File: src/rtl/uart_txfifo.sv
// Byte FIFO feeding a UART transmitter through a txrdy / active-low write handshake.
// Latency: a push into an idle, empty FIFO shows write=0 in the third cycle (push, load, ISSUE).
// Backpressure: full drops pushes and sets sticky overflow; the transmitter paces pops via txrdy.
module uart_txfifo #(
    parameter int DEPTH       = 16,
    parameter int ACK_TIMEOUT = 32
) (
    input  logic                     mclkx16,
    input  logic                     reset,
    input  logic                     wr_en,
    input  logic [7:0]               wr_data,
    output logic                     full,
    output logic                     empty,
    output logic [$clog2(DEPTH):0]   level,
    output logic                     overflow,
    input  logic                     clr_overflow,
    output logic                     busy,
    input  logic                     txrdy,
    output logic                     write,
    output logic [7:0]               tx_data
);

    localparam int AW = $clog2(DEPTH);
    localparam int LW = AW + 1;
    localparam int TW = $clog2(ACK_TIMEOUT) + 1;

    typedef enum logic [1:0] {
        IDLE     = 2'd0,
        ISSUE    = 2'd1,
        WAIT_ACK = 2'd2,
        WAIT_RDY = 2'd3
    } state_t;

    state_t          state_q, state_d;
    logic [AW-1:0]   wr_ptr_q, rd_ptr_q;
    logic [LW-1:0]   count_q, count_d;
    logic [TW-1:0]   tmr_q, tmr_d;
    logic [7:0]      tx_data_q;
    logic            write_q, busy_q, overflow_q;
    logic [7:0]      mem_q [DEPTH];
    logic            push, load;

    // Status is decoded straight from the registered count, so full is judged
    // before any pop happening in the same cycle.
    assign full     = (count_q == LW'(DEPTH));
    assign empty    = (count_q == '0);
    assign level    = count_q;
    assign overflow = overflow_q;
    assign busy     = busy_q;
    assign write    = write_q;
    assign tx_data  = tx_data_q;

    assign push = wr_en && !full;

    // Next-state logic for the transmit handshake; load marks the IDLE->ISSUE pop.
    always_comb begin
        state_d = state_q;
        tmr_d   = tmr_q;
        load    = 1'b0;
        case (state_q)
            IDLE: begin
                if (!empty && txrdy) begin
                    load    = 1'b1;
                    state_d = ISSUE;
                end
            end
            ISSUE: begin
                state_d = WAIT_ACK;
                tmr_d   = '0;
            end
            WAIT_ACK: begin
                if (!txrdy) begin
                    state_d = WAIT_RDY;
                    tmr_d   = '0;
                end else if (tmr_q == TW'(ACK_TIMEOUT - 1)) begin
                    // Transmitter never acknowledged; treat the byte as sent.
                    state_d = IDLE;
                    tmr_d   = '0;
                end else begin
                    tmr_d = tmr_q + 1'b1;
                end
            end
            WAIT_RDY: begin
                if (txrdy) begin
                    state_d = IDLE;
                end
            end
            default: state_d = IDLE;
        endcase
    end

    // Occupancy: simultaneous push and pop cancel out.
    always_comb begin
        count_d = count_q;
        case ({push, load})
            2'b10:   count_d = count_q + 1'b1;
            2'b01:   count_d = count_q - 1'b1;
            default: count_d = count_q;
        endcase
    end

    // Storage array has no reset; pointers and count define what is valid.
    always_ff @(posedge mclkx16) begin
        if (!reset && push) begin
            mem_q[wr_ptr_q] <= wr_data;
        end
    end

    // Pointers, count, FSM and registered outputs.
    always_ff @(posedge mclkx16) begin
        if (reset) begin
            state_q    <= IDLE;
            wr_ptr_q   <= '0;
            rd_ptr_q   <= '0;
            count_q    <= '0;
            tmr_q      <= '0;
            tx_data_q  <= 8'h00;
            write_q    <= 1'b1;
            busy_q     <= 1'b0;
            overflow_q <= 1'b0;
        end else begin
            state_q  <= state_d;
            tmr_q    <= tmr_d;
            count_q  <= count_d;
            write_q  <= (state_d != ISSUE);
            busy_q   <= (state_d != IDLE);
            if (push) begin
                wr_ptr_q <= wr_ptr_q + 1'b1;
            end
            if (load) begin
                rd_ptr_q  <= rd_ptr_q + 1'b1;
                tx_data_q <= mem_q[rd_ptr_q];
            end
            // A dropped push outranks a clear in the same cycle.
            if (wr_en && full) begin
                overflow_q <= 1'b1;
            end else if (clr_overflow) begin
                overflow_q <= 1'b0;
            end
        end
    end

endmodule

File: config.mk
export PLATFORM = ihp-sg13g2
export DESIGN_NAME = uart_txfifo
export DESIGN_NICKNAME = d
export VERILOG_FILES = /design/src/rtl/uart_txfifo.sv
export SDC_FILE = /design/constraint.sdc
export NUM_CORES = 1
export LEC_CHECK = 0
export BUFFER_PORTS_ARGS = -buffer_cell sg13g2_buf_2
export CORE_ASPECT_RATIO = 0.8
export CORE_MARGIN = 20
export CORE_UTILIZATION = 40
export CTS_CLUSTER_DIAMETER = 200
export DETAILED_ROUTE_END_ITERATION = 12
export HOLD_SLACK_MARGIN = 0.06
export PLACE_DENSITY = 0.58
export SLEW_MARGIN = 20
export SYNTH_ARGS = -nofsm -noshare
export SYNTH_HDL_FRONTEND = slang
export SYNTH_SLANG_ARGS = --single-unit
File: constraint.sdc
create_clock -name mclkx16 -period 1.36 [get_ports mclkx16]
set_input_delay 0.272 -clock mclkx16 [delete_from_list [all_inputs] [get_ports mclkx16]]
set_output_delay 0.272 -clock mclkx16 [all_outputs]
set_load 0.02 [all_outputs]
* Yosys cells after proc, flatten, opt, wreduce, memory -nomap -nowiden
Memory sizes are Yosys's and may differ from the RTL's. A register that Yosys moved wholly into a read port is not among the register bits.
Cells that the tools add are included.
** Operators by class
- Reduce and logical (&&, ||, !) cells :: 13
- Add/subtract/negate cells :: 5
- Mux-type cells :: 15
- Equal/unequal tests :: 8
** Operator list (number)
- 6-bit two-way mux :: 2
- 6-bit one-hot mux with 2 select lines :: 1
- 5-bit one-hot mux with 2 select lines :: 1
- 4-bit by 1-bit adder with 4-bit output (second input constant) :: 2
- 2-bit two-way mux :: 4
- 2-bit one-hot mux with 4 select lines :: 1
- 2-bit nonzero test :: 4
- 6-bit by 1-bit adder with 6-bit output (second input constant) :: 1
- 2-bit equality test (second input constant) :: 3
- 6-bit by 5-bit equality test with 1-bit output (second input constant) :: 1
- 1-bit two-way mux :: 6
- 5-bit by 1-bit adder with 5-bit output (second input constant) :: 1
- 5-bit equality test (second input constant) :: 1
- 5-bit logical NOT :: 1
- 5-bit by 1-bit subtractor with 5-bit output (second input constant) :: 1
- 2-bit by 1-bit equality test with 1-bit output (second input constant) :: 2
- 1-bit logical AND :: 4
- 1-bit logical NOT :: 3
- 2-bit logical NOT :: 1
- 2-bit by 1-bit != test with 1-bit output (second input constant) :: 1
** Word-level totals
- Memories :: 1
- Output and inout bits :: 18
- Bits in registers :: 24
- Input port bits :: 13
- Bits in writable memories :: 128
- Logic and storage cells :: 50
** Memory list
- mem_q :: words 16, bits a word 8, rd ports 1, clocked after memory_dff 1, wr ports 1, RTL line 40 : logic [7:0] mem_q [DEPTH];

* Logic depth before layout (Yosys ltp)
Gate-level depths: netlist (run 1).
- Word-level depth :: 7
- Depth in mapped cells :: 7
- Mapped depth without buffers :: 6

* Least setup slack after synthesis (run 1)
No wires, ideal clock.
- Path type :: reg-to-reg
- Start :: register count_q[0], in the netlist level[0]
- End :: memory mem_q[15][7]
- Arrival :: 1130 ps
- Setup time :: 122 ps
- Required time :: 1238 ps
- Path buffers :: 2
- Period minus slack after synthesis :: 1252 ps
- Path slack :: 108 ps
- Cell stages (with the launch flop) :: 8
- Cell sequence :: dfrbpq_1 > buf_8 > nor4_2 > a21o_1 > nor3_1 > nand3_1 > buf_8 > mux2_1
** Between the ends
- Word-level cells in the longest chain between the ends :: 6
** Ends and longest elaborated chain
- start: declaration :: RTL line 36 : logic [LW-1:0] count_q, count_d;
- start signal: assignment :: RTL line 124 : count_q <= count_d;
- 5-bit equality test :: RTL line 45 : assign full = (count_q == LW'(DEPTH));
- 1-bit logical NOT :: RTL line 53 : assign push = wr_en && !full;
- 1-bit logical AND :: RTL line 53
- 1-bit logical AND :: RTL line 104 : if (!reset && push) begin
- 1-bit two-way mux :: RTL line 104
- 1-bit two-way mux (implied by the code) :: RTL line 105 : mem_q[wr_ptr_q] <= wr_data;
- end: declaration :: RTL line 40
No other way between the ends.

* Final worst setup path (run 1)
- Start :: register count_q[0], in the netlist level[0]
- End :: memory mem_q[14][1]
Same word-level chain as after synthesis.

==> impl_metrics.toml, run 1 <==
[place]
dp.cells = 777
dp_slack_ns = 0.00263
portBuffers = 30
globalplace.congestion = 0.492
dpl.hpwl_mm = 19.0

[floorplanning]
rows = 43
die_area_sq_mm = 0.0514
ioPinCount = 31
nWellTaps = 0
dieWidth_microns = 249
initial_core_util_pct = 41.1
core_area_sq_mm = 0.0339
die_y_microns = 207

[timing]
drv_fanout = 1
rsz0062_at_grt = "true"
clock.fmax_mhz = 754
setup_viol = 0
fin_ws_ns = 0.0335
timing.final.crit_share_pct = 97.5
finClkSkew_ns = 0.00862
slew_violations = 0
relSlewSlack_pct = 88.3
max_slew.worst_pin.slew_ns = 0.294
period_minus_slack_ns = 1.33
final-hold-violation-count = 0

[grt]
grt_pass1_wl_mm = 38.4
grt_overflow_total = 0
metal3_usage_pct = 11.7
use_metal2_pct = 15.7
antenna_found_initial = 0
grtUsagemetal4_pct = 0
grt_pass1_vias = 5346
track_usage_pct = 6.73
grt_max_degree = 17
grt_busiest_layer = "Metal2"

[logic_synthesis]
yosys-top-cells-area = "dfrbpq_1 (56%), mux2_1 (17%), mux4_1 (11%)"
ys_warn_count = 1
synth.avg_cell_area_sq_um = 24.8
synth_top_area_share_pct = 56.3
synth_cell_types = 34
yosys.area.top_type = "dfrbpq_1"
ys_ff_latch = 160
ys_seq_area_share_pct = 56.3
netlist_instances = 562
synth_ff_type = "dfrbpq_1"
netlist_area_sq_mm = 0.0139

[clock_network]
cts_sinks = 160
cts_hold_buf = 0
htreeDepth = 5
tritoncts = "built"
clock_latency_ns = 0.38
cts_buffers = 49
clock_path_buffers = 3
path_clk_slew_ns = 0.03
ctsRootBufferMaster = "buf_8"

[setup_path]
crit_path_cell_trace = "nor4_2, buf_2, buf_1, a21oi_2, nand3_1, nor2_2, buf_4, mux2_1"
worstPathMaxFanout = 8
cpMaxStageDelayCell = "nand3_1"
path_class = "register to register"
end_kind = "register"
max_stage_delay_ns = 0.21
arrival_ns = 1.58
critPathLaunchType = "register"
cp_top_family = "simple AND/OR/NAND/NOR gates"
crit_buf_inv = 3
critPathRequiredTime_ns = 1.61

[layout]
final_common_cell = "tiehi"
mostFrequentLayoutCells = "tiehi (160), dfrbpq_1 (158), mux2_1 (131)"
syn_to_final_growth_pct = 24.0
fillCellCount = 1826
final_cells = 840
n_antenna_cell = 0
drive_above_1_share_pct = 14.9
fin_nets = 855

[drt]
num_vias = 4854
drt-pass1-iter-count = 4
viasPerCell = 5.78
wl_per_cell_microns = 30.6
ant_nets = 0
wirelength_mm = 25.7
drc = 0
dr.first_iter.drc_count = 134

[power_and_ir_drop]
power.density_mw_per_mm2 = 835
sw_frac_of_total_pct = 19.2
power.total_mw = 14.4
intPower_mw = 11.6
power_frac_clock_pct = 35.0
cellLeakagePower_nw = 1150
pwr-share-seq_pct = 50.2
p_switching_mw = 2.77
combPwrFrac_pct = 14.8
irDropWorstVdd_uv = 15900

[worst_hold_path]
min_path_type = "primary input to register"

[outcome]
status = "finished, violations left"
violations = "max-fanout violations"

[flow_run]
cap_violations = 0
final timing paths:
check                                             start                 endpoint  slack [ns]  cells past startpoint
worst max-delay path              level[0]$_SDFFE_PP0P_   mem_q[14][1]$_DFFE_PP_        0.03                      8
worst min-delay path                         wr_data[5]    mem_q[5][5]$_DFFE_PP_        0.11                      2
worst max register to register    level[0]$_SDFFE_PP0P_   mem_q[14][1]$_DFFE_PP_        0.03                      8
worst min register to register  tx_data[3]$_SDFFE_PP0P_  tx_data[3]$_SDFFE_PP0P_        0.30                      2
power groups by stage:
stage	combinational, mW	sequential (mW)	clock (mW)
floorplan	1.41	7.28	0
global placement	1.94	7.27	0
detailed placement	1.96	7.28	0
CTS	2.07	7.23	5.10
global route	2.32	7.27	5.31
finish	2.13	7.23	5.05
per-stage QoR:
step	hold WS (ns)	TNS (ns)	utilization (%)	area [sq um]
6_report	0.106	0	51.0	17300
5_1_grt	0.0767	-0.220	51.0	17300
3_5_place_dp	0.300	0	45.9	15600
3_3_place_gp	0.278	0	45.9	15600
2_1_floorplan	0.262	0	-	15100
4_1_cts	0.0834	-0.00169	50.5	17100
cell families after synthesis:
family,count (synthesis),synth area share (%)
other,1,0.0522
AND/OR/NAND/NOR,116,7.36
XOR/XNOR,7,0.730
flip-flops,160,56.3
multiplexers,171,28.0
buffers and inverters,71,4.89
AO/OA/AOI/OAI,36,2.59
registers in the layout, indices dropped and copies added, names as in the netlist, 2 cells and up:
name,flops
level,5
mem_q,128
rd_ptr_q,4
state_q,2
tmr_q,6
tx_data,8
wr_ptr_q,4
layer usage:
layer   vias up  routed length, microns
Metal1     2593                       -
Metal2     2208                   13400
Metal3       53                   12100
Metal4        0                     172
Metal5        -                       0
cells in the mapped netlist, drive strengths merged, types with 5 or more instances:
master,number
dfrbpq,160
mux2,131
buf,60
mux4,40
nor2,27
nand2,26
nand3,23
a21oi,19
inv,11
nor3,11
o21ai,8
nand4,6
nor2b,6
a21o,5
final cells by class:
type,instances,area (sq um),share of cell area (%)
sequential,160,7840,45.4
multi-input combinational,330,5400,31.3
clock buffer,49,1500,8.72
timing repair buffer,130,1290,7.47
tie,160,1160,6.73
inverter,11,61.7,0.357
what timing repair did:
| action | CTS | global route |
|---|---|---|
| endpoints found under the setup margin | 2 | 83 |
| pin swaps | 2 | 5 |
| setup buffers | 3 | 11 |
| resized for setup | 7 | 12 |
No activity file was read; power rests on OpenSTA's default activity.
==> run 2: changes to the inputs <==
--- a/config.mk
+++ b/config.mk
@@ -7,7 +7,6 @@
 export LEC_CHECK = 0
 export BUFFER_PORTS_ARGS = -buffer_cell sg13g2_buf_2
 export CORE_ASPECT_RATIO = 0.8
-export CORE_MARGIN = 20
 export CORE_UTILIZATION = 40
 export CTS_CLUSTER_DIAMETER = 200
 export DETAILED_ROUTE_END_ITERATION = 12
==> impl_metrics.toml, run 2 (synthesis results as in run 1) <==
[outcome]
status = "finished, violations left"
violations = "max-fanout violations"

[floorplanning]
initial_core_util_pct = 41.2
rows = 43
die_area_sq_mm = 0.0491
nWellTaps = 0
die_y_microns = 202
ioPinCount = 31
core_area_sq_mm = 0.0338
dieWidth_microns = 244

[layout]
utilization_pct = 50.9
n_antenna_cell = 0
fin_nets = 843
mostFrequentLayoutCells = "tiehi (160), dfrbpq_1 (159), mux2_1 (131)"
largest_reg_flops = 128
top_register = "mem_q"
final_common_cell = "tiehi"
syn_to_final_growth_pct = 23.5
drive_above_1_share_pct = 15.2
final_cell_area_sq_mm = 0.0172

[drt]
wirelength_mm = 25.8
num_vias = 4895
viasPerCell = 5.91
dr.first_iter.drc_count = 172
drc = 0
ant_nets = 0
drt-pass1-iter-count = 4
wl_per_cell_microns = 31.1

[clock_network]
cts_buffers = 49
htreeDepth = 5
ctsRootBufferMaster = "buf_8"
cts_sinks = 160
tritoncts = "built"
path_clk_slew_ns = 0.03
clock_latency_ns = 0.38
clock_path_buffers = 3

[timing]
fin_ws_ns = 0.0216
hold_ws_ns = 0.118
relSlewSlack_pct = 86.3
max_slew.worst_pin.slew_ns = 0.344
final-hold-violation-count = 0
rsz0062_at_grt = "true"
slew_violations = 0
setup_viol = 0
timing.final.crit_share_pct = 98.4
period_minus_slack_ns = 1.34
drv_fanout = 1
finClkSkew_ns = 0.0119
clock.fmax_mhz = 747

[setup_path]
crit_path_cell_trace = "nor4_2, buf_2, and2_2, buf_8"
cpMaxStageDelayCell = "dfrbpq_2"
path_class = "register to output port"
critPathRequiredTime_ns = 1.09
worstPathMaxFanout = 3
end_kind = "output port"
reg2reg_slack_ns = 0.08
critPathLaunchType = "register"
crit_buf_inv = 2
cp_top_family = "simple AND/OR/NAND/NOR gates"
max_stage_delay_ns = 0.19
arrival_ns = 1.07

[grt]
grt_pass1_wl_mm = 39.6
grt_max_degree = 17
grt_overflow_total = 0
track_usage_pct = 7.13
grt_pass1_vias = 5478
antenna_found_initial = 0

[place]
globalplace.congestion = 0.449
portBuffers = 30
dpl_cell_area_sq_mm = 0.0156
dpl.hpwl_mm = 19.0
dp_slack_ns = -0.00725

[power_and_ir_drop]
irDropWorstVdd_uv = 7240
power.density_mw_per_mm2 = 836
cellLeakagePower_nw = 1160

[worst_hold_path]
min_path_type = "primary input to register"

[flow_run]
cap_violations = 0
[run 2: changes by cell type in the layout (fill, tap and decap cells not counted), sizes merged]
cell / previous run / this run
buf: 179 / 167
[run 2: through the flow]
stage	TNS [ns]	std cells	power (mW)
after floorplan	0	721	8.69
after global placement	-0.0379	774	9.21
after detailed placement	-0.0255	774	9.24
after CTS	0	826	14.4
after global routing	-0.210	828	14.8
final	0	828	14.4
[run 2: cell type report]
class / count / area, sq um
Tie cell: 160 / 1160
Multi-Input combinational cell: 330 / 5420
Sequential cell: 160 / 7840
Fill cell: 1814 / 16600
Clock buffer: 49 / 1500
Inverter: 11 / 61.7
Timing Repair Buffer: 118 / 1200
[run 2: final timing paths]
check | from | to | cells after the start
worst max-delay path | level[2]$_SDFFE_PP0P_ | full | 4
worst min-delay path | wr_data[5] | mem_q[4][5]$_DFFE_PP_ | 2
worst max register to register | level[3]$_SDFFE_PP0P_ | mem_q[15][1]$_DFFE_PP_ | 7
worst min register to register | tmr_q[5]$_SDFFE_PP0P_ | tmr_q[5]$_SDFFE_PP0P_ | 2
[run 2: report_power, final]
part | internal [mW] | switching, mW
clock network | 3.49 | 1.57
registers | 7.04 | 0.179
logic | 1.07 | 1.02
total | 11.6 | 2.77
[run 2: routing by layer]
| layer | wire, microns | vias to the layer above | track usage, % |
|---|---|---|---|
| Metal3 | 12700 | 77 | 13.1 |
| Metal4 | 383 | 0 | 0.0173 |
| Metal1 | - | 2580 | - |
| Metal5 | 0 | - | 0 |
| Metal2 | 12700 | 2238 | 15.5 |
[run 2: what timing repair did]
action,4_1_cts,5_1_grt
resized for setup,6,12
endpoints found under the setup margin,2,53
pin swaps,1,2
hold buffers,0,0
setup buffers,3,2
==> run 3: changes to the inputs <==
--- a/config.mk
+++ b/config.mk
@@ -5,10 +5,10 @@
 export SDC_FILE = /design/constraint.sdc
 export NUM_CORES = 1
 export LEC_CHECK = 0
+export ABC_AREA = 1
 export BUFFER_PORTS_ARGS = -buffer_cell sg13g2_buf_2
 export CORE_ASPECT_RATIO = 0.8
 export CORE_UTILIZATION = 40
-export CTS_CLUSTER_DIAMETER = 200
 export DETAILED_ROUTE_END_ITERATION = 12
 export HOLD_SLACK_MARGIN = 0.06
 export PLACE_DENSITY = 0.58
==> impl_metrics.toml, run 3 <==
[setup_path]
critPathLaunchType = "register"
reg2reg_slack_ns = 0.10
end_kind = "register"
rr_worst_depth = 9
arrival_ns = 1.49
worstPathMaxFanout = 7
timing.rr.start = "level[1]$_SDFFE_PP0P_"
r2r-end = "mem_q[8][6]$_DFFE_PP_"
path_class = "register to register"
critPathRequiredTime_ns = 1.60

[drt]
routed-wl-metal3_mm = 12.5
metal2Wirelength_mm = 12.8
wirelength_mm = 25.6
viasPerCell = 5.46
wl_per_cell_microns = 22.7
num_vias = 6162
dr.first_iter.drc_count = 259
drc = 0
metal4_length_microns = 312
drt-pass1-iter-count = 4
ant_nets = 0

[clock_network]
htreeDepth = 5
path_clk_slew_ns = 0.03
tritoncts = "built"
clock_latency_ns = 0.38
cts_hold_buf = 0
cts_sinks = 160
cts_buffers = 49
ctsRootBufferMaster = "buf_8"
clock_path_buffers = 3

[logic_synthesis]
netlist_area_sq_mm = 0.0138
netlist_instances = 833
synth_cell_types = 29
yosys.area.top_type = "dfrbpq_1"
ys_warn_count = 1
synth.avg_cell_area_sq_um = 16.5
ys_ff_latch = 160
ys_seq_area_share_pct = 56.9
synth_ff_type = "dfrbpq_1"
yosys-top-cells-count = "nand2_1 (161), dfrbpq_1 (160), o21ai_1 (160)"
yosys-top-cells-area = "dfrbpq_1 (57%), o21ai_1 (11%), nand2_1 (8.5%)"
yosysMostFrequentCell = "nand2_1"
synth_top_area_share_pct = 56.9

[floorplanning]
nWellTaps = 0
dieWidth_microns = 242
die_area_sq_mm = 0.0487
ioPinCount = 31
initial_core_util_pct = 40.9
rows = 43
core_area_sq_mm = 0.0336
die_y_microns = 201

[worst_hold_path]
min_path_type = "primary input to register"
hold_end = "overflow$_SDFFE_PP0P_"
hp-start = "clr_overflow"
whs_path_depth = 3

[timing]
setup_viol = 0
finClkSkew_ns = 0.0116
period_minus_slack_ns = 1.26
hold_ws_ns = 0.107
final-hold-violation-count = 0
clock.fmax_mhz = 796
slew_violations = 0
relSlewSlack_pct = 89.2
max_slew.worst_pin.slew_ns = 0.270
drv_fanout = 1
timing.final.crit_share_pct = 92.3
rsz0062_at_grt = "true"

[grt]
antenna_found_initial = 0
grt_pass1_vias = 6561
track_usage_pct = 7.29
grt_max_degree = 17
grt_pass1_wl_mm = 40.9
grt_overflow_total = 0

[flow_run]
cap_violations = 0

[power_and_ir_drop]
irDropWorstVdd_uv = 21200
cellLeakagePower_nw = 1130
power.density_mw_per_mm2 = 842
power.total_mw = 14.4

[layout]
largest_reg_flops = 128
final_cell_area_sq_mm = 0.0171
utilization_pct = 50.8
top_register = "mem_q"
syn_to_final_growth_pct = 24.2
n_antenna_cell = 0
mostFrequentLayoutCells = "nand2_1 (160), o21ai_1 (160), tiehi (160)"
drive_above_1_share_pct = 15.2
fin_nets = 1143

[outcome]
violations = "max-fanout violations"
status = "finished, violations left"

[place]
dpl_cell_area_sq_mm = 0.0155
globalplace.congestion = 0.454
dpl.hpwl_mm = 19.4
portBuffers = 30
run 3: logic make-up (layout without fill, tap and decap cells):
group	count (synthesis)	in the layout	synth area share, %
simple gates	353	353	21.5
buf+inv	87	223	5.63
other cells	1	160	0.0527
xor+xnor	5	5	0.527
flops	160	160	56.9
compound gates	227	227	15.3
run 3: where the power goes:
| part | total (mW) | internal [mW] | switching, mW |
|---|---|---|---|
| logic | 2.11 | 0.824 | 1.28 |
| registers | 7.25 | 7.07 | 0.177 |
| clock network | 5.05 | 3.48 | 1.56 |
run 3: area by class of cell:
type	instances	area [sq um]
flip-flops and latches	160	7840
fillers	1918	16500
clock buffers	49	1500
multi-input cells	585	5170
inverters	35	196
tie cells	160	1160
repair buffers	139	1230
run 3: critical path, stage by stage (launching register included):
cell	delay [ns]
dfrbpq_1	0.18
nor2_2	0.05
nand3_1	0.07
nand2_2	0.10
buf_2	0.10
nor4_2	0.10
buf_2	0.15
nand2_2	0.09
buf_1	0.16
o21ai_1	0.12
run 3: how the worst max path moves through the flow:
stage                                  start                 endpoint  slack (ns)  depth (start not counted)
finish                 level[1]$_SDFFE_PP0P_    mem_q[8][6]$_DFFE_PP_        0.10                          9
global placement    rd_ptr_q[0]$_SDFFE_PP0P_  tx_data[1]$_SDFFE_PP0P_      -0.003                          8
global route           level[1]$_SDFFE_PP0P_    level[3]$_SDFFE_PP0P_       -0.02                         12
CTS                 rd_ptr_q[1]$_SDFFE_PP0P_  tx_data[0]$_SDFFE_PP0P_        0.02                          9
floorplan              level[0]$_SDFFE_PP0P_    level[3]$_SDFFE_PP0P_        0.03                         13
detailed placement  rd_ptr_q[0]$_SDFFE_PP0P_  tx_data[1]$_SDFFE_PP0P_       -0.03                          8
run 3: layer usage:
layer	GRT usage [%]	part of all wire (%)
Metal5	0	0
Metal4	0	1.2
Metal3	13.3	49
Metal2	16.1	50
run 3: repair_timing:
item | in CTS | in global routing
setup endpoints to repair | 6 | 43
pin swaps | 0 | 6
resized for setup | 1 | 21
setup buffers | 0 | 3
run 3: metrics by stage:
step	TNS [ns]	worst slack, ns	instances
2_1_floorplan	0	0.0311	992
3_3_place_gp	-0.00361	-0.00317	1076
3_5_place_dp	-0.119	-0.0288	1076
4_1_cts	0	0.0234	1125
5_1_grt	-0.0170	-0.0163	1128
6_report	0	0.104	1128
